## src/rtl/spi_slave_param.sv

```systemverilog
// SPI slave that runs entirely on CLK. SCK, SS and MOSI are synchronised and edge-detected here;
// the block has no logic clocked by SCK. All four CKP/CPH modes, any word width, and either bit order.
//   state    | meaning
//   ST_IDLE  | SS released; MISO held low; waiting for a synced SS falling edge
//   ST_SHIFT | SS asserted; sampling MOSI and advancing MISO on SCK edges
module spi_slave_param #(
   parameter int               DATA_W      = 16,
   parameter bit               MSB_FIRST   = 1'b1,
   parameter int               SYNC_STAGES = 2,
   parameter logic [DATA_W-1:0] TX_IDLE    = '0
) (
   input  logic              CLK,
   input  logic              RESET_N,
   input  logic              CKP,
   input  logic              CPH,
   input  logic              SCK,
   input  logic              SS,
   input  logic              MOSI,
   output logic              MISO,
   input  logic [DATA_W-1:0] tx_data,
   input  logic              tx_load,
   output logic              tx_ready,
   output logic [DATA_W-1:0] rx_data,
   output logic              rx_valid,
   output logic              busy,
   output logic              abort,
   output logic              tx_underrun
);
   localparam int CNT_W = $clog2(DATA_W);
   localparam logic [CNT_W-1:0] LAST_BIT = CNT_W'(DATA_W - 1);

   typedef enum logic {ST_IDLE, ST_SHIFT} state_t;

   state_t state, state_nxt;

   logic [SYNC_STAGES-1:0] sck_sync, ss_sync, mosi_sync;
   logic sck_prev, ss_prev;
   logic sck_s, ss_s, mosi_s;
   logic ckp_l, cph_l;
   logic [CNT_W-1:0] bit_cnt;
   logic [DATA_W-1:0] tx_sr, rx_sr, rx_nxt, tx_buf, load_word;
   logic idle_word;
   logic miso_q;
   logic start, stop, sample, advance;
   logic sck_lead, sck_trail, ss_fall;
   logic word_done, reload, reload_buf, tx_accept, cph_eff;

   function automatic logic first_bit(input logic [DATA_W-1:0] w);
      return MSB_FIRST ? w[DATA_W-1] : w[0];
   endfunction

   function automatic logic [DATA_W-1:0] shift_out(input logic [DATA_W-1:0] w);
      return MSB_FIRST ? {w[DATA_W-2:0], 1'b0} : {1'b0, w[DATA_W-1:1]};
   endfunction

   // SS chain resets low so a select held low through reset never looks like a fresh fall.
   always_ff @(posedge CLK or negedge RESET_N) begin
      if (!RESET_N) begin
         sck_sync  <= '0;
         ss_sync   <= '0;
         mosi_sync <= '0;
         sck_prev  <= 1'b0;
         ss_prev   <= 1'b0;
      end else begin
         sck_sync  <= {sck_sync[SYNC_STAGES-2:0], SCK};
         ss_sync   <= {ss_sync[SYNC_STAGES-2:0], SS};
         mosi_sync <= {mosi_sync[SYNC_STAGES-2:0], MOSI};
         sck_prev  <= sck_s;
         ss_prev   <= ss_s;
      end
   end

   assign sck_s     = sck_sync[SYNC_STAGES-1];
   assign ss_s      = ss_sync[SYNC_STAGES-1];
   assign mosi_s    = mosi_sync[SYNC_STAGES-1];
   assign sck_lead  = (sck_s != sck_prev) && (sck_s != ckp_l);
   assign sck_trail = (sck_s != sck_prev) && (sck_s == ckp_l);
   assign ss_fall   = ss_prev && !ss_s;

   always_ff @(posedge CLK or negedge RESET_N) begin
      if (!RESET_N) state <= ST_IDLE;
      else          state <= state_nxt;
   end

   // In CPH=0 the trailing edge right after a word's last sample is skipped: the reload already
   // put the next word's first bit on MISO.
   always_comb begin
      state_nxt = state;
      start     = 1'b0;
      stop      = 1'b0;
      sample    = 1'b0;
      advance   = 1'b0;
      case (state)
         ST_IDLE: begin
            if (ss_fall) begin
               state_nxt = ST_SHIFT;
               start     = 1'b1;
            end
         end
         ST_SHIFT: begin
            if (ss_s) begin
               state_nxt = ST_IDLE;
               stop      = 1'b1;
            end else begin
               sample  = cph_l ? sck_trail : sck_lead;
               advance = cph_l ? sck_lead : (sck_trail && (bit_cnt != '0));
            end
         end
         default: state_nxt = ST_IDLE;
      endcase
   end

   always_comb begin
      rx_nxt = MSB_FIRST ? {rx_sr[DATA_W-2:0], mosi_s} : {mosi_s, rx_sr[DATA_W-1:1]};
   end

   assign word_done  = sample && (bit_cnt == LAST_BIT);
   assign reload     = start || word_done;
   assign reload_buf = reload && !tx_ready;
   assign load_word  = tx_ready ? TX_IDLE : tx_buf;
   assign tx_accept  = tx_load && (tx_ready || reload_buf);
   assign cph_eff    = start ? CPH : cph_l;

   always_ff @(posedge CLK or negedge RESET_N) begin
      if (!RESET_N) begin
         ckp_l       <= 1'b0;
         cph_l       <= 1'b0;
         bit_cnt     <= '0;
         tx_sr       <= '0;
         rx_sr       <= '0;
         rx_data     <= '0;
         rx_valid    <= 1'b0;
         abort       <= 1'b0;
         miso_q      <= 1'b0;
         tx_buf      <= '0;
         tx_ready    <= 1'b1;
         tx_underrun <= 1'b0;
         idle_word   <= 1'b0;
      end else begin
         rx_valid <= 1'b0;
         abort    <= 1'b0;
         if (start) begin
            ckp_l   <= CKP;
            cph_l   <= CPH;
            bit_cnt <= '0;
         end
         if (stop) begin
            bit_cnt <= '0;
            abort   <= (bit_cnt != '0);
            miso_q  <= 1'b0;
         end
         if (sample) begin
            rx_sr   <= rx_nxt;
            bit_cnt <= word_done ? '0 : bit_cnt + 1'b1;
            if (word_done) begin
               rx_data  <= rx_nxt;
               rx_valid <= 1'b1;
            end
         end
         if (reload) begin
            idle_word <= tx_ready;
            if (!cph_eff) begin
               miso_q <= first_bit(load_word);
               tx_sr  <= shift_out(load_word);
            end else begin
               tx_sr  <= load_word;
            end
         end else if (advance) begin
            miso_q <= first_bit(tx_sr);
            tx_sr  <= shift_out(tx_sr);
         end
         if (tx_accept) tx_buf <= tx_data;
         if (tx_accept)       tx_ready <= 1'b0;
         else if (reload_buf) tx_ready <= 1'b1;
         // Flagged when an idle-filled word really gets clocked, not when it is merely preloaded.
         if (sample && (bit_cnt == '0) && idle_word) tx_underrun <= 1'b1;
         else if (tx_accept)                         tx_underrun <= 1'b0;
      end
   end

   assign MISO = miso_q;
   assign busy = (state == ST_SHIFT);
endmodule

```

## config.mk

```make
export PLATFORM = ihp-sg13g2
export DESIGN_NAME = spi_slave_param
export DESIGN_NICKNAME = d
export VERILOG_FILES = /design/src/rtl/spi_slave_param.sv
export SDC_FILE = /design/constraint.sdc
export NUM_CORES = 1
export LEC_CHECK = 0
export BUFFER_PORTS_ARGS = -buffer_cell sg13g2_buf_2
export CAP_MARGIN = 20
export CORE_MARGIN = 20
export CORE_UTILIZATION = 42
export CTS_CLUSTER_DIAMETER = 200
export DETAILED_ROUTE_END_ITERATION = 6
export SLEW_MARGIN = 5
export SYNTH_ARGS = -nofsm -noshare
export SYNTH_HDL_FRONTEND = slang
export SYNTH_SLANG_ARGS = --single-unit
```

## constraint.sdc

```tcl
create_clock -name CLK -period 1.7 [get_ports CLK]
set_input_delay 0.17 -clock CLK [delete_from_list [all_inputs] [get_ports CLK]]
set_output_delay 0.17 -clock CLK [all_outputs]
set_load 0.005 [all_outputs]
```

## ihp-sg13g2_excerpts/config.mk

```make
# From ihp-sg13g2/config.mk (excerpt)
# A value set with ?= is a default, which the design's own settings replace.
export DONT_USE_CELLS += \
sg13g2_lgcp_1 \
sg13g2_sighold \
sg13g2_slgcp_1 \
sg13g2_dfrbp_2
export MIN_ROUTING_LAYER    ?= Metal2
export MAX_ROUTING_LAYER    ?= Metal5
```

## ihp-sg13g2_excerpts/tech.lef

```lef
# From ihp-sg13g2/lef/sg13g2_tech.lef (excerpt)
LAYER Metal2
  TYPE ROUTING ;
  DIRECTION VERTICAL ;
  PITCH 0.48 ;
  WIDTH 0.20 ;
END Metal2
LAYER Metal3
  TYPE ROUTING ;
  DIRECTION HORIZONTAL ;
  PITCH 0.42 ;
  WIDTH 0.20 ;
END Metal3
LAYER Metal4
  TYPE ROUTING ;
  DIRECTION VERTICAL ;
  PITCH 0.48 ;
  WIDTH 0.20 ;
END Metal4
LAYER Metal5
  TYPE ROUTING ;
  DIRECTION HORIZONTAL ;
  PITCH 0.42 ;
  WIDTH 0.20 ;
END Metal5
# From ihp-sg13g2/lef/sg13g2_stdcell.lef (excerpt)
SITE CoreSite
  CLASS CORE ;
  SIZE 0.48 BY 3.78 ;
END CoreSite
```

## ihp-sg13g2_excerpts/setRC.tcl

```tcl
# From ihp-sg13g2/setRC.tcl (excerpt)
# kohm/um and pF/um, for estimates until the routed wires are extracted.
set_layer_rc -layer Metal2 -resistance 2.53519E-03 -capacitance 1.69121E-04
set_layer_rc -layer Metal3 -resistance 1.54329E-03 -capacitance 1.82832E-04
set_layer_rc -layer Metal4 -resistance 6.31424E-04 -capacitance 1.66454E-04
set_layer_rc -layer Metal5 -resistance 6.84051E-04 -capacitance 8.57431E-05
set_wire_rc -signal -resistance 2.07259E-03 -capacitance 1.73072E-04
set_wire_rc -clock -resistance 2.48603E-03 -capacitance 1.44812E-04
```

## ihp-sg13g2_excerpts/cells.lib

```liberty
/* An excerpt, not the whole library; the values are those that the flow read. It holds, for a
   selection of cell families, the type with the most total area after synthesis of the first run.
   Some cells of the worst setup path after layout of the first run are included. Some of that
   path's arcs have their delay table, with only the index points near the path's slews and loads.
   Where several tables fit an arc's edges, the slowest sets its delay; tables that set no delay on
   this path are left out. The other tables are samples, cut to their first index points. Other
   cells, attributes and tables are omitted. */
/* ihp-sg13g2/lib/sg13g2_stdcell_typ_1p20V_25C.lib */
library (sg13g2_stdcell_typ_1p20V_25C) {
  delay_model : table_lookup;
  capacitive_load_unit (1,pf);
  leakage_power_unit : "1pW";
  time_unit : "1ns";
  voltage_unit : "1V";
  input_threshold_pct_fall : 50;
  input_threshold_pct_rise : 50;
  nom_temperature : 25;
  nom_voltage : 1.2;
  output_threshold_pct_fall : 50;
  output_threshold_pct_rise : 50;
  slew_lower_threshold_pct_fall : 20;
  slew_lower_threshold_pct_rise : 20;
  slew_upper_threshold_pct_fall : 80;
  slew_upper_threshold_pct_rise : 80;
  operating_conditions (sg13g2_stdcell_typ_1p20V_25C) {
    process : 1;
    temperature : 25;
    voltage : 1.2;
  }
  lu_table_template (TIMING_DELAY_7x7ds1) {
    variable_1 : input_net_transition;
    variable_2 : total_output_net_capacitance;
  }
  power_lut_template (passive_POWER_7x1ds1) {
    variable_1 : input_transition_time;
  }
  cell (sg13g2_a21oi_2) {
    area : 14.5152;
    pin (Y) {
      direction : "output";
      function : "!((A1*A2)+B1)";
      timing () {
        related_pin : "A1";
        timing_sense : negative_unate;
        timing_type : combinational;
        cell_rise (TIMING_DELAY_7x7ds1) {
          index_1 ("0.0186, 0.0966, 0.174, 0.3294");
          index_2 ("0.001, 0.0468");
          values ( \
            "0.0426892, 0.17852", \
            "0.0672979, 0.210893", \
            "0.0802396, 0.238021", \
            "0.0951889, 0.285704" \
          );
        }
      }
    }
    pin (A1) {
      direction : "input";
      capacitance : 0.00581304;
    }
    pin (A2) {
      direction : "input";
      capacitance : 0.00608028;
    }
    pin (B1) {
      direction : "input";
      capacitance : 0.00564011;
    }
  }
  cell (sg13g2_buf_2) {
    area : 9.072;
    pin (X) {
      direction : "output";
      function : "A";
      timing () {
        related_pin : "A";
        timing_sense : positive_unate;
        timing_type : combinational;
        cell_rise (TIMING_DELAY_7x7ds1) {
          index_1 ("0.0186, 0.0966, 0.174");
          index_2 ("0.001, 0.0468");
          values ( \
            "0.0560683, 0.126202", \
            "0.0935084, 0.164723", \
            "0.117733, 0.190429" \
          );
        }
      }
    }
    pin (A) {
      direction : "input";
      capacitance : 0.00261926;
    }
  }
  cell (sg13g2_dfrbpq_1) {
    area : 48.9888;
    cell_leakage_power : 510.516;
    pin (Q) {
      direction : "output";
      function : "IQ";
      timing () {
        related_pin : "CLK";
        timing_sense : non_unate;
        timing_type : rising_edge;
        cell_rise (TIMING_DELAY_7x7ds1) {
          index_1 ("0.0186, 0.0966");
          index_2 ("0.0234, 0.039");
          values ( \
            "0.221556, 0.264872", \
            "0.259702, 0.303134" \
          );
        }
      }
    }
    pin (CLK) {
      direction : "input";
      capacitance : 0.00276968;
      internal_power () {
        rise_power (passive_POWER_7x1ds1) {
          index_1 ("0.0186, 0.0966");
          values ( \
            "0.0110468, 0.0106605" \
          );
        }
      }
    }
    pin (D) {
      direction : "input";
      capacitance : 0.00141962;
    }
    pin (RESET_B) {
      direction : "input";
      capacitance : 0.00508666;
    }
    ff (IQ,IQN) {
      clear : "RESET_B'";
      clocked_on : "CLK";
      next_state : "D";
    }
  }
  cell (sg13g2_mux2_1) {
    area : 18.144;
    cell_leakage_power : 246.339;
    pin (X) {
      direction : "output";
      function : "(!S*A0)+(S*A1)";
    }
    pin (A0) {
      direction : "input";
      capacitance : 0.00278055;
    }
    pin (A1) {
      direction : "input";
      capacitance : 0.00288461;
    }
    pin (S) {
      direction : "input";
      capacitance : 0.00505031;
    }
  }
  cell (sg13g2_mux2_2) {
    area : 19.9584;
    pin (X) {
      direction : "output";
      function : "(!S*A0)+(S*A1)";
      timing () {
        related_pin : "S";
        timing_sense : negative_unate;
        timing_type : combinational;
        when : "(A0 * !A1)";
        cell_fall (TIMING_DELAY_7x7ds1) {
          index_1 ("0.0186, 0.0966, 0.174, 0.3294");
          index_2 ("0.001, 0.0468, 0.078");
          values ( \
            "0.15996, 0.238554, 0.27659", \
            "0.193317, 0.272163, 0.310003", \
            "0.214624, 0.293276, 0.331283", \
            "0.245266, 0.323874, 0.36169" \
          );
        }
      }
    }
    pin (A0) {
      direction : "input";
      capacitance : 0.00277208;
    }
    pin (A1) {
      direction : "input";
      capacitance : 0.00287527;
    }
    pin (S) {
      direction : "input";
      capacitance : 0.00504218;
    }
  }
  cell (sg13g2_nand3_1) {
    area : 9.072;
    cell_leakage_power : 87.1848;
    pin (Y) {
      direction : "output";
      function : "!(A*B*C)";
    }
    pin (A) {
      direction : "input";
      capacitance : 0.00287977;
    }
    pin (B) {
      direction : "input";
      capacitance : 0.00300949;
    }
    pin (C) {
      direction : "input";
      capacitance : 0.00297917;
    }
  }
  cell (sg13g2_o21ai_1) {
    area : 9.072;
    cell_leakage_power : 126.64;
    pin (Y) {
      direction : "output";
      function : "!((A1+A2)*B1)";
    }
    pin (A1) {
      direction : "input";
      capacitance : 0.00337155;
    }
    pin (A2) {
      direction : "input";
      capacitance : 0.0033406;
    }
    pin (B1) {
      direction : "input";
      capacitance : 0.00320963;
    }
  }
  cell (sg13g2_or4_1) {
    area : 14.5152;
    pin (X) {
      direction : "output";
      function : "(A+B+C+D)";
      timing () {
        related_pin : "C";
        timing_sense : positive_unate;
        timing_type : combinational;
        cell_fall (TIMING_DELAY_7x7ds1) {
          index_1 ("0.0186, 0.0966, 0.174");
          index_2 ("0.0234, 0.039");
          values ( \
            "0.252877, 0.294672", \
            "0.279143, 0.320768", \
            "0.301363, 0.343039" \
          );
        }
      }
    }
    pin (A) {
      direction : "input";
      capacitance : 0.00258785;
    }
    pin (B) {
      direction : "input";
      capacitance : 0.00249715;
    }
    pin (C) {
      direction : "input";
      capacitance : 0.00246439;
    }
    pin (D) {
      direction : "input";
      capacitance : 0.00238229;
    }
  }
  cell (sg13g2_xnor2_1) {
    area : 14.5152;
    pin (Y) {
      direction : "output";
      function : "!(A^B)";
      timing () {
        related_pin : "B";
        timing_sense : non_unate;
        timing_type : combinational;
        cell_rise (TIMING_DELAY_7x7ds1) {
          index_1 ("0.0186, 0.0966, 0.174, 0.3294");
          index_2 ("0.001, 0.0234, 0.039");
          values ( \
            "0.04714, 0.18021, 0.270233", \
            "0.0754391, 0.216223, 0.306536", \
            "0.0931871, 0.250497, 0.341779", \
            "0.117208, 0.310498, 0.410206" \
          );
        }
      }
    }
    pin (A) {
      direction : "input";
      capacitance : 0.00562179;
    }
    pin (B) {
      direction : "input";
      capacitance : 0.00508831;
    }
  }
}
```

# Yosys cells after proc, flatten, opt, wreduce, memory -nomap -nowiden
# Index checks and enable logic that the tools add are counted.
[op_classes] addsub=1 n_eq_ne=4 mux=32 n_bitwise=1 n_reduce_logical=20
[ops] cell="$mux 16" n=4
[ops] cell="$mux 1" n=23
[ops] cell="$mux 4" n=4
[ops] cell="$logic_and 1x1->1" n=9
[ops] cell="$reduce_bool 2->1" n=3
[ops] cell="$add 4x1->4 const B" n=1
[ops] cell="$eq 4x4->1 const B" n=1
[ops] cell="$logic_not 4->1" n=1
[ops] cell="$reduce_bool 4->1" n=1
[ops] cell="$reduce_bool 3->1" n=1
[ops] cell="$logic_not 1->1" n=2
[ops] cell="$logic_or 1x1->1" n=2
[ops] cell="$ne 1x1->1" n=2
[ops] cell="$pmux 1 s2" n=1
[ops] cell="$reduce_and 2->1" n=1
[ops] cell="$eq 1x1->1" n=1
[ops] cell="$not 1->1" n=1
[totals] reg_bits=84 inputBits=24 output_inout_bits=22 elab_cells=77

# Logic depth before layout (Yosys ltp)
# Gate-level depths: netlist of the first run.
[depth] word_depth=12 mapped_depth=8

# Least setup slack after synthesis of the first run
# OpenSTA, ideal clock, no wires.
[synth_path] path_type="register to register" from="register ckp_l" to="register tx_buf[10]" setup_time_ns=0.123 arrival_time_ns=1.308 path_slack_ns=0.269 stages_incl_launch_ff=8 path_cell_list="dfrbpq_1 -> xnor2_1 -> mux2_2 -> or4_1 -> buf_4 -> a21oi_2 -> buf_8 -> mux2_2"
[synth_between] elab_chain_len=10 word_cells_on_any_way=12
[synth_rtl] element="from (decl)" line_no="39" text="logic ckp_l, cph_l;"
[synth_rtl] element="from (signal assigned)" line_no="126" text="ckp_l <= 1'b0;"
[synth_rtl] element="from (signal assigned)" line_no="143" text="ckp_l <= CKP;"
[synth_rtl] element="$ne 1x1->1 or $eq 1x1->1 (tied branches)" line_no="76, 77"
[synth_rtl] element="$logic_and 1x1->1 (on tied branches)" line_no="76, 77"
[synth_rtl] element="$mux 1 (*)" line_no="105" text="sample = cph_l ? sck_trail : sck_lead;"
[synth_rtl] element="$mux 1 (*)" line_no="101" text="if (ss_s) begin"
[synth_rtl] element="$mux 1 (*)" line_no="93" text="case (state)"
[synth_rtl] element="$logic_and 1x1->1 (*)" line_no="117" text="assign word_done = sample && (bit_cnt == LAST_BIT);"
[synth_rtl] element="$logic_or 1x1->1 (*)" line_no="118" text="assign reload = start || word_done;"
[synth_rtl] element="$logic_and 1x1->1 (*)" line_no="119" text="assign reload_buf = reload && !tx_ready;"
[synth_rtl] element="$logic_or 1x1->1 (*)" line_no="121" text="assign tx_accept = tx_load && (tx_ready || reload_buf);"
[synth_rtl] element="$logic_and 1x1->1 (*)" line_no="121"
[synth_rtl] element="to (signal assigned)" line_no="172" text="if (tx_accept) tx_buf <= tx_data;"
[synth_rtl] element="to (decl)" line_no="41" text="logic [DATA_W-1:0] tx_sr, rx_sr, rx_nxt, tx_buf, load_word;"
# Mark *: on every way between the ends. The rest lies on a longest branch, timed or not.
# A chain may end at the register's enable or synchronous reset.

# Worst setup path in the final report of the first run
[layout_path] from="register ckp_l" to="register tx_buf[4]"
# Same word-level chain as after synthesis.

# Cells and area after synthesis of the first run, for the excerpt's cell types
[synth_cell_usage] lib_cell="dfrbpq_1" n=84 total_area_um2=4115.1
[synth_cell_usage] lib_cell="mux2_1" n=64 total_area_um2=1161.2
[synth_cell_usage] lib_cell="mux2_2" n=21 total_area_um2=419.1
[synth_cell_usage] lib_cell="o21ai_1" n=21 total_area_um2=190.5
[synth_cell_usage] lib_cell="nand3_1" n=19 total_area_um2=172.4
[synth_cell_usage] lib_cell="xnor2_1" n=2 total_area_um2=29.0
[synth_cell_usage] lib_cell="buf_2" n=3 total_area_um2=27.2
[synth_cell_usage] lib_cell="a21oi_2" n=1 total_area_um2=14.5
[synth_cell_usage] lib_cell="or4_1" n=1 total_area_um2=14.5
[synth_cell_usage] lib_cell="types not in the excerpt (19)" n=76 total_area_um2=687.6
[synth_cell_usage] lib_cell="total" n=292 total_area_um2=6831.2

# Cell delays on the worst setup path of the routed design of the first run
# Extracted parasitics: loads include the wires, and delays are computed at the effective capacitance, not at the whole load.
[layout_launch] path_type="register to register" launch_clock_arrival_ns=0.3352
[layout_path_arcs] lib_cell="dfrbpq_1" arc="CLK->Q" edge_in_out="rise->rise" input_wire_delay_ns=0.0000 input_slew_ns=0.0342 fanout=4 load_pF=0.0235 arc_delay_ns=0.2294
[layout_path_arcs] lib_cell="xnor2_1" arc="B->Y" edge_in_out="rise->rise" input_wire_delay_ns=0.0002 input_slew_ns=0.1014 fanout=2 load_pF=0.0121 arc_delay_ns=0.1470
[layout_path_arcs] lib_cell="mux2_2" arc="S->X" edge_in_out="rise->fall" input_wire_delay_ns=0.0001 input_slew_ns=0.1328 fanout=3 load_pF=0.0120 arc_delay_ns=0.2221
[layout_path_arcs] lib_cell="or4_1" arc="C->X" edge_in_out="fall->fall" input_wire_delay_ns=0.0001 input_slew_ns=0.0485 fanout=5 load_pF=0.0294 arc_delay_ns=0.2787
[layout_path_arcs] lib_cell="a21oi_2" arc="A1->Y" edge_in_out="fall->rise" input_wire_delay_ns=0.0005 input_slew_ns=0.1214 fanout=4 load_pF=0.0301 arc_delay_ns=0.1655
[layout_path_arcs] lib_cell="buf_2" arc="A->X" edge_in_out="rise->rise" input_wire_delay_ns=0.0004 input_slew_ns=0.1480 fanout=8 load_pF=0.0456 arc_delay_ns=0.1796
[layout_path_arcs] lib_cell="mux2_2" arc="S->X" edge_in_out="rise->fall" input_wire_delay_ns=0.0004 input_slew_ns=0.1027 fanout=1 load_pF=0.0026 arc_delay_ns=0.1977
[layout_capture] arrival_time_ns=1.7570 t_required_ns=1.9172 path_slack_ns=0.1602

==> results.tsv, run 1 <==
stage	metric	value	unit
pwr	p_leak	545	nW
clock_tree	cts_max_level	4	
clock_tree	cts_tree	done	
layout	layout_common_cells	dfrbpq_1, mux2_1, buf_2	
die	taps	0	
detailed_routing	num_vias	2347	
yosys	synth_xor_area_frac	0.00425	
die	die_h	168	µm
placement	place_congestion	0.497	
yosys	synth_compound_area_frac	0.0635	
yosys	synthMuxAreaShare	0.231	
placement	place_area	7400	µm²
grt	antenna_found_initial	0	
detailed_routing	ant_nets	0	
worst_setup_path	crit_path_start_kind	flop	
layout	stdcell_area	7990	µm²
timing	hold_viol	0	
grt	grt_pass1_wl	16100	µm
clock_tree	cts_buffer_depth	2	
layout	layoutNonFillerInstCount	398	
die	io_pins	46	
timing	setup_violations	0	
die	die_width	168	µm
worst_setup_path	ff2ff_path_depth	6	
placement	post-place-cells	361	
die	dieArea	28100	µm²
timing	rsz0062_at_grt	false	
outcome	violations	fanout limit	
grt	grt_pass1_vias	2484	
hold_path	hp-start	tx_data[10]	
yosys	synthTopCellsByArea	dfrbpq_1, mux2_1, mux2_2, o21ai_1, nand3_1	
clock_tree	root_buffer	buf_4	
yosys	ys_ff_latch	84	
die	start_util	0.431	
layout	syn2layout_area_growth	16.9	%
detailed_routing	drc	0	
yosys	netlist_area	6830	µm²
yosys	ys_warn_count	1	
yosys	synthDominantCellAreaShare	0.602	
timing	tightest_slew	0.352	ns
detailed_routing	drt_iter0_markers	101	
layout	drive_gt1_frac	0.231	
worst_setup_path	r2r_start	ckp_l	
yosys	ys_seq_area_frac	0.602	
worst_setup_path	reg2reg_slack	0.16	ns
grt	grt_max_degree	17	
timing	drv_fanout	1	
placement	port_buffers	45	
detailed_routing	wl_per_cell	25.2	µm
clock_tree	post_cts_resized	0	
hold_path	hold_class	in -> reg	
clock_tree	path_clk_slew	0.03	ns
yosys	ys_types	28	
yosys	synthSimpleGateAreaFrac	0.0669	
timing	setup_tns	0	ns
yosys	synth_area_leader_cell	dfrbpq_1	
yosys	synth_area_per_cell	23.4	µm²
outcome	status	complete, but fails checks	
worst_setup_path	crit_fanout	8	
timing	finClkSkew	0.00566	ns
timing	slew_violations	0	
timing	relSlewSlack	0.859	
clock_tree	cts_buffers	17	
layout	fin_nets	412	
die	fp-row-count	33	
detailed_routing	dr.pass1.iters	4	
worst_setup_path	required	1.92	ns
clock_tree	cts_sinks	84	
hold_path	worstHoldEndpoint	tx_buf[10]	
detailed_routing	viasPerCell	5.90	
layout	final_common_cell	dfrbpq_1	
grt	overflow	0	
worst_setup_path	cp.arrival	1.76	ns
yosys	synth_comb_area_leader	multiplexers	
pwr	power.density	632	nW/µm²
worst_setup_path	critical_path_class	reg -> reg	
pwr	peakVddDrop	12.7	mV
yosys	syn_inst	292	
die	coreArea	15900	µm²
timing	period_needed	1.54	ns
worst_setup_path	endpoint_kind	flop	
detailed_routing	wirelength	10000	µm
timing	finalCritPeriodShare	0.906	
hold_path	hold_path_depth	2	
layout	antenna_cells	0	
yosys	syn_nets	316	
placement	dpl.hpwl	7600	µm
clock_tree	clk_latency	0.34	ns
grt	grt_usage	0.0511	
job	maxCapViolCount	0	
worst_setup_path	worstReg2RegEnd	tx_buf[4]	
timing	max_freq	649	MHz
==> worst max path at each step <==
stage / startpoint / endpoint / slack (ns)
floorplan: ckp_l / tx_buf[10] / 0.27
global placement: ckp_l / tx_buf[2] / 0.20
detailed placement: ckp_l / tx_buf[4] / 0.16
CTS: ckp_l / tx_buf[4] / 0.15
global route: ckp_l / tx_buf[4] / 0.08
finish: ckp_l / tx_buf[4] / 0.16
==> sequential cells by signal, summed over array words and instances, names as in the netlist, 2 cells and up <==
name       count
bit_cnt        4
mosi_sync      2
rx_data       16
rx_sr         15
sck_sync       2
ss_sync        2
tx_buf        16
tx_sr         16
==> area by class of cell <==
type / instances / area (µm²)
sequential: 84 / 4120
fill: 875 / 7880
multi-input combinational: 183 / 2500
inverter: 9 / 54.4
clock inverter: 12 / 65.3
clock buffer: 17 / 392
timing repair buffer: 93 / 860
==> synth_stat cells <==
library cell	count
nor2_2	1
mux2_1	64
or4_1	1
o21ai_1	21
xnor2_1	2
and3_1	2
mux2_2	21
a21oi_2	1
nor2b_1	3
buf_1	10
nor3_1	4
inv_4	1
nand2_1	8
a21oi_1	18
buf_4	1
nor2_1	6
a22oi_1	1
dfrbpq_1	84
nand3_1	19
nand4_1	2
buf_2	3
nand2b_1	3
inv_1	8
buf_8	2
and2_1	1
a221oi_1	2
nor4_1	1
a21o_1	2
==> worst max-delay path: stages, from the launching register on <==
cell and delay, ns:
dfrbpq_1 0.23, xnor2_1 0.15, mux2_2 0.22, or4_1 0.28, a21oi_2 0.17, buf_2 0.18, mux2_2 0.20
==> metrics by stage <==
stage	hold slack [ns]	util	worst slack [ns]	power [W]
finish	0.0303	0.503	0.160	0.00505
global route	0.000551	0.503	0.0768	0.00525
CTS	0.0138	0.498	0.145	0.00509
detailed placement	0.186	0.466	0.163	0.00384
global placement	0.185	0.466	0.202	0.00383
floorplan	0.184	-	0.269	0.00368
==> repair_timing <==
item	CTS	global route
setup buffers	0	0
endpoints found under the setup margin	0	0
hold buffers	3	5
hold endpoints to repair	3	5
==> report_power, final <==
group,total [W],internal [W],switching [W]
Sequential,0.00324,0.00310,0.000134
Clock,0.00123,0.000731,0.000495
Combinational,0.000585,0.000372,0.000213
==> per-layer routing <==
layer / up-vias / global-route usage / routed length [µm]
Metal5: - / 0 / 0
Metal4: 0 / 0 / 145
Metal1: 1322 / - / -
Metal2: 981 / 0.126 / 5370
Metal3: 44 / 0.0836 / 4500
==> cells by family after synthesis <==
group,count (synthesis)
AOI/OAI and AO/OA,45
buffers and inverters,25
and+or+nand+nor,51
muxes,85
xor gates and xnor gates,2
DFF,84
No activity file was read; power rests on OpenSTA's default activity.
==> run 2, diff against run 1 <==
--- a/config.mk
+++ b/config.mk
@@ -5,12 +5,16 @@
 export SDC_FILE = /design/constraint.sdc
 export NUM_CORES = 1
 export LEC_CHECK = 0
-export BUFFER_PORTS_ARGS = -buffer_cell sg13g2_buf_2
 export CAP_MARGIN = 20
+export CELL_PAD_IN_SITES_DETAIL_PLACEMENT = 1
+export CELL_PAD_IN_SITES_GLOBAL_PLACEMENT = 1
 export CORE_MARGIN = 20
 export CORE_UTILIZATION = 42
 export CTS_CLUSTER_DIAMETER = 200
 export DETAILED_ROUTE_END_ITERATION = 6
+export DONT_BUFFER_PORTS = 1
+export GPL_ROUTABILITY_DRIVEN = 0
+export PLACE_DENSITY_LB_ADDON = 0.1
 export SLEW_MARGIN = 5
 export SYNTH_ARGS = -nofsm -noshare
 export SYNTH_HDL_FRONTEND = slang
==> run 2 against run 1 <==
  * Sequential power hardly changed
  * Final area is 2.3% lower
  * The run still ends with fanout limit unresolved
  * Via count is 1.5% lower
  * Clock skew is 0.0027 ns higher
  * Wire length is 16% higher
  * Maximum frequency is 1.4% lower
  * Largest power group unchanged
==> results.tsv, run 2 (synthesis gave the netlist of run 1 again) <==
stage	metric	value	unit	change
die	taps	0		unchanged
timing	period_needed	1.56	ns	+0.0215 ns
hold_path	hold_path_depth	2		unchanged
detailed_routing	wl_per_cell	32.2	µm	+28%
worst_setup_path	endpoint_kind	flop		
detailed_routing	dr.pass1.iters	4		unchanged
die	io_pins	46		unchanged
die	fp-row-count	33		unchanged
clock_tree	cts_tree	done		
detailed_routing	wirelength	11600	µm	+16%
timing	drv_fanout	3		+2
clock_tree	clk_latency	0.34	ns	about the same
worst_setup_path	crit_path_start_kind	flop		
layout	syn2layout_area_growth	14.3	%	
worst_setup_path	ff2ff_path_depth	6		unchanged
hold_path	hold_class	in -> reg		
placement	post-place-cells	299		-17%
die	start_util	0.431		unchanged
layout	drive_gt1_frac	0.136		-0.0950
timing	relSlewSlack	0.684		-0.176
clock_tree	path_clk_slew	0.04	ns	about the same
layout	fin_nets	374		-9.2%
worst_setup_path	crit_fanout	8		unchanged
layout	layoutNonFillerInstCount	360		-9.5%
clock_tree	root_buffer	buf_4		
grt	overflow	0		unchanged
outcome	violations	fanout limit		
timing	setup_violations	0		unchanged
placement	dpl.hpwl	7600	µm	about the same
timing	hold_viol	0		unchanged
grt	grt_pass1_wl	17700	µm	+10%
pwr	p_leak	533	nW	-2.2%
grt	grt_pass1_vias	2558		+3.0%
job	maxCapViolCount	0		unchanged
layout	ff_latch_area	4120	µm²	unchanged
die	coreArea	15900	µm²	unchanged
layout	reg_top3	rx_data: 16 flops, tx_buf: 16 flops, tx_sr: 16 flops		
die	dieArea	28100	µm²	unchanged
clock_tree	cts_max_level	4		unchanged
die	die_width	168	µm	unchanged
worst_setup_path	cp_slowest_cell	or4_1		
layout	antenna_cells	0		unchanged
layout	final_common_cell	dfrbpq_1		
layout	post-route-util	0.492		-0.0114
clock_tree	cts_sinks	84		unchanged
grt	grt_usage	0.0562		+0.00507
worst_setup_path	cp.arrival	1.78	ns	+0.02 ns
timing	tightest_slew	0.793	ns	+0.440 ns
detailed_routing	num_vias	2312		-1.5%
outcome	status	complete, but fails checks		
detailed_routing	drc	0		unchanged
detailed_routing	ant_nets	0		unchanged
detailed_routing	drt_iter0_markers	90		-11%
worst_setup_path	path_cells	xnor2_1 > mux2_2 > or4_1 > a21oi_2 > buf_2 > mux2_2		
pwr	power.density	653	nW/µm²	+3.4%
clock_tree	cts_buffers	17		unchanged
pwr	peakVddDrop	4.09	mV	-68%
clock_tree	cts_buffer_depth	2		unchanged
layout	layout_common_cells	dfrbpq_1, mux2_1, dlygate4sd3_1		
timing	finClkSkew	0.00836	ns	+0.00270 ns
timing	slew_violations	0		unchanged
timing	setup_tns	0	ns	unchanged
worst_setup_path	critical_path_class	reg -> reg		
grt	grt_max_degree	46		+29
timing	max_freq	640	MHz	-1.4%
placement	port_buffers	0		-100%
timing	rsz0062_at_grt	false		
worst_setup_path	cpMostUsedCell	mux2_2		
timing	finalCritPeriodShare	0.918		+0.0126
pwr	finalPower	0.00510	W	+1.1%
worst_setup_path	required	1.92	ns	about the same
layout	multi_input_area	2500	µm²	unchanged
detailed_routing	viasPerCell	6.42		+8.9%
die	die_h	168	µm	unchanged
grt	antenna_found_initial	0		unchanged
layout	fill_cells	955		+9.1%
clock_tree	post_cts_resized	0		unchanged
worst_setup_path	cpPeakStageDelay	0.29	ns	about the same
[run 2: worst paths after layout]
path | from | endpoint | slack, ns
max | ckp_l | tx_buf[12] | 0.14
min | CPH | cph_l | 0.05
max reg2reg | ckp_l | tx_buf[12] | 0.14
min reg2reg | mosi_sync[0] | mosi_sync[1] | 0.19
max in group asynchronous | RESET_N | rx_data[1] | 0.64
min in group asynchronous | RESET_N | rx_sr[11] | 0.39
[run 2: critical path, delay by kind of cell (launching register included)]
| kind | cells | cell delay (ns) |
|---|---|---|
| AOI/OAI and AO/OA | 1 | 0.17 |
| DFF | 1 | 0.22 |
| buffers and inverters | 1 | 0.19 |
| and+or+nand+nor | 1 | 0.29 |
| xor gates and xnor gates | 1 | 0.15 |
| muxes | 2 | 0.42 |
[run 2: metal layers]
metal   wire length (µm)  global-route usage  up-vias
Metal1                 -                   -     1246
Metal2              6300               0.140     1054
Metal3              5260              0.0908       12
Metal4                31                   0        0
Metal5                 0                   0        -
[run 2: final cells by class]
type	count	area share
Clock buffer	17	0.0502
Clock inverter	12	0.00837
Inverter	9	0.00697
Multi-Input combinational cell	183	0.320
Sequential cell	84	0.527
Timing Repair Buffer	55	0.0869
[run 2: through the flow]
| step | cell area (µm²) | hold WS, ns | setup WS (ns) |
|---|---|---|---|
| CTS | 7720 | 0.00591 | 0.120 |
| detailed placement | 6870 | 0.185 | 0.138 |
| global route | 7810 | 0.0607 | 0.0444 |
| finish | 7810 | 0.0451 | 0.139 |
| floorplan | 6830 | 0.184 | 0.269 |
| global placement | 6870 | 0.185 | 0.150 |
[run 2: what timing repair did]
action | in CTS | in global routing
hold buffers | 24 | 3
endpoints found under the hold margin | 54 | 2
setup buffers | 0 | 0
[run 2: power breakdown]
| group | total, W | internal [W] | switching, W |
|---|---|---|---|
| Sequential | 0.00325 | 0.00310 | 0.000145 |
| Combinational | 0.000592 | 0.000373 | 0.000219 |
| Clock | 0.00126 | 0.000730 | 0.000530 |
==> run 3, diff against run 2 <==
--- a/config.mk
+++ b/config.mk
@@ -9,7 +9,7 @@
 export CELL_PAD_IN_SITES_DETAIL_PLACEMENT = 1
 export CELL_PAD_IN_SITES_GLOBAL_PLACEMENT = 1
 export CORE_MARGIN = 20
-export CORE_UTILIZATION = 42
+export CORE_UTILIZATION = 23
 export CTS_CLUSTER_DIAMETER = 200
 export DETAILED_ROUTE_END_ITERATION = 6
 export DONT_BUFFER_PORTS = 1
==> run 3 against run 2 <==
  * Clock skew shrank 0.00084 ns
  * The run ends with hold timing, fanout limit unresolved
  * Cell count decreased by 2.5%
  * Non-clock buffer count shrank 9
==> results.tsv, run 3 (synthesis gave the netlist of run 1 again) <==
stage	metric	value	unit	change
outcome	status	complete, but fails checks		
outcome	violations	hold timing, fanout limit		
detailed_routing	viasPerCell	6.52		+1.6%
pwr	power.density	734	nW/µm²	+12%
grt	overflow	0		unchanged
detailed_routing	num_vias	2290		-0.95%
clock_tree	cts_setup_buffers	0		unchanged
die	taps	0		unchanged
detailed_routing	wl_metal2	6720	µm	+6.7%
clock_tree	cts_buffers	17		unchanged
worst_setup_path	critical_path_class	reg -> reg		
layout	final_common_cell	dfrbpq_1		
worst_setup_path	crit_family	multiplexers		
worst_setup_path	cpPeakStageDelay	0.29	ns	about the same
pwr	p_leak	1320	nW	+150%
die	fp-row-count	44		+33%
clock_tree	cts_max_level	4		unchanged
layout	stdcell_area	8050	µm²	+3.1%
die	start_util	0.239		-0.192
grt	grt_usage	0.0394		-0.0168
worst_setup_path	cp.arrival	1.72	ns	-0.06 ns
die	die_h	212	µm	+27%
die	io_pins	46		unchanged
timing	slew_violations	0		unchanged
detailed_routing	drt_iter0_markers	88		-2.2%
layout	syn2layout_area_growth	17.8	%	
layout	layout_common_cells	dfrbpq_1, mux2_1, mux2_2, o21ai_1		
pwr	finalPower	0.00590	W	+16%
worst_setup_path	worstReg2RegEnd	tx_buf[12]		
detailed_routing	wirelength	12500	µm	+7.8%
pwr	peakVddDrop	4.66	mV	+14%
placement	place_area	6900	µm²	+0.48%
detailed_routing	ant_nets	0		unchanged
job	maxCapViolCount	0		unchanged
worst_setup_path	cpMostUsedCell	mux2_2		
worst_setup_path	required	1.88	ns	-0.04 ns
clock_tree	root_buffer	buf_8		
grt	grt_pass1_wl	19300	µm	+8.6%
clock_tree	clk_latency	0.30	ns	-0.04 ns
clock_tree	path_clk_slew	0.03	ns	about the same
clock_tree	cts_sinks	84		unchanged
layout	fill_cells	1948		+100%
worst_setup_path	cp_slowest_cell	or4_1		
detailed_routing	wl_metal3	5620	µm	+6.9%
grt	grt_pass1_vias	2653		+3.7%
detailed_routing	wl_metal4	147	µm	+370%
grt	antenna_found_initial	0		unchanged
layout	reg_top3	rx_data: 16 flops, tx_buf: 16 flops, tx_sr: 16 flops		
clock_tree	cts_buffer_depth	2		unchanged
worst_setup_path	crit_path_start_kind	flop		
placement	dpl.hpwl	8760	µm	+15%
worst_setup_path	reg2reg_slack	0.16	ns	+0.02 ns
die	coreArea	28600	µm²	+80%
worst_setup_path	endpoint_kind	flop		
timing	timing.hold.ws	-0.00972	ns	-0.0548 ns
worst_setup_path	ff2ff_path_depth	6		unchanged
timing	hold_viol	8		+8
timing	rsz0062_at_grt	false		
clock_tree	cts_tree	done		
detailed_routing	drc	0		unchanged
placement	port_buffers	0		unchanged
hold_path	hold_class	in -> async		
worst_setup_path	crit_fanout	6		-2
grt	grt_max_degree	85		+85%
die	die_width	212	µm	+27%
layout	antenna_cells	0		unchanged
timing	tightest_slew	0.415	ns	-0.378 ns
timing	finalCritPeriodShare	0.906		-0.0121
timing	relSlewSlack	0.835		+0.151
worst_setup_path	path_cells	xnor2_1 > mux2_2 > or4_1 > a21oi_2 > buf_1 > mux2_2		
detailed_routing	dr.pass1.iters	4		unchanged
timing	finClkSkew	0.00752	ns	-0.000836 ns
detailed_routing	wl_per_cell	35.6	µm	+11%
die	dieArea	45100	µm²	+61%
timing	max_freq	649	MHz	+1.3%
timing	setup_violations	0		unchanged
layout	drive_gt1_frac	0.134		-0.00221
timing	drv_fanout	1		-2
worst_setup_path	cp_num_buf_inv	1		unchanged
worst_setup_path	r2r_start	ckp_l		
layout	fin_nets	365		-2.4%
timing	setup_tns	0	ns	unchanged
timing	period_needed	1.54	ns	-0.0206 ns
==> run 3: changes by cell type in the layout (fill, tap and decap cells not counted), sizes merged <==
cell / before / now
buf: 45 / 43
dlygate4sd3: 27 / 20
==> run 3: final cells by class <==
| type | instances | area [µm²] | share of cell area |
|---|---|---|---|
| clock inverter | 12 | 65.3 | 0.00812 |
| timing repair buffer | 46 | 561 | 0.0697 |
| clock buffer | 17 | 749 | 0.0931 |
| inverter | 9 | 54.4 | 0.00677 |
| sequential | 84 | 4120 | 0.512 |
| multi-input combinational | 183 | 2500 | 0.311 |
==> run 3: worst register-to-register path, delay by kind of cell, from the launching register on <==
kind / cells / stage delay, ns
muxes: 2 / 0.44
AOI/OAI and AO/OA: 1 / 0.12
buffers and inverters: 1 / 0.21
xor gates and xnor gates: 1 / 0.14
and+or+nand+nor: 1 / 0.29
DFF: 1 / 0.22
==> run 3: worst max path at each step <==
stage	end	cells past startpoint	start
6_report	tx_buf[12]	6	ckp_l
5_1_grt	idle_word	7	ckp_l
4_1_cts	tx_buf[0]	6	ckp_l
3_5_place_dp	tx_buf[13]	6	ckp_l
3_3_place_gp	tx_buf[10]	6	ckp_l
2_1_floorplan	tx_buf[10]	7	ckp_l
==> run 3: what timing repair did <==
item / 4_1_cts / 5_1_grt
hold buffers: 19 / 1
gates resized for setup: 0 / 0
endpoints found under the hold margin: 19 / 8
==> run 3: stage by stage <==
| step | hold slack (ns) | cells | util | setup slack, ns |
|---|---|---|---|---|
| finish | -0.00972 | 351 | 0.281 | 0.159 |
| global route | 0.00355 | 351 | 0.281 | 0.0899 |
| CTS | 0.00413 | 350 | 0.281 | 0.158 |
| detailed placement | 0.186 | 302 | 0.242 | 0.160 |
| global placement | 0.185 | 302 | 0.242 | 0.195 |
| floorplan | 0.184 | 292 | - | 0.269 |
==> run 3: report_power, final <==
part	switching (W)	internal [W]	total, W
Clock	0.000664	0.00143	0.00209
Sequential	0.000148	0.00311	0.00326
Combinational	0.000187	0.000365	0.000552
==> run 3: per-layer routing <==
| metal | share of wire | up-vias | global-route usage |
|---|---|---|---|
| Metal5 | 0 | - | 0 |
| Metal3 | 0.45 | 14 | 0.0639 |
| Metal1 | - | 1236 | - |
| Metal2 | 0.54 | 1040 | 0.0972 |
| Metal4 | 0.012 | 0 | 0 |
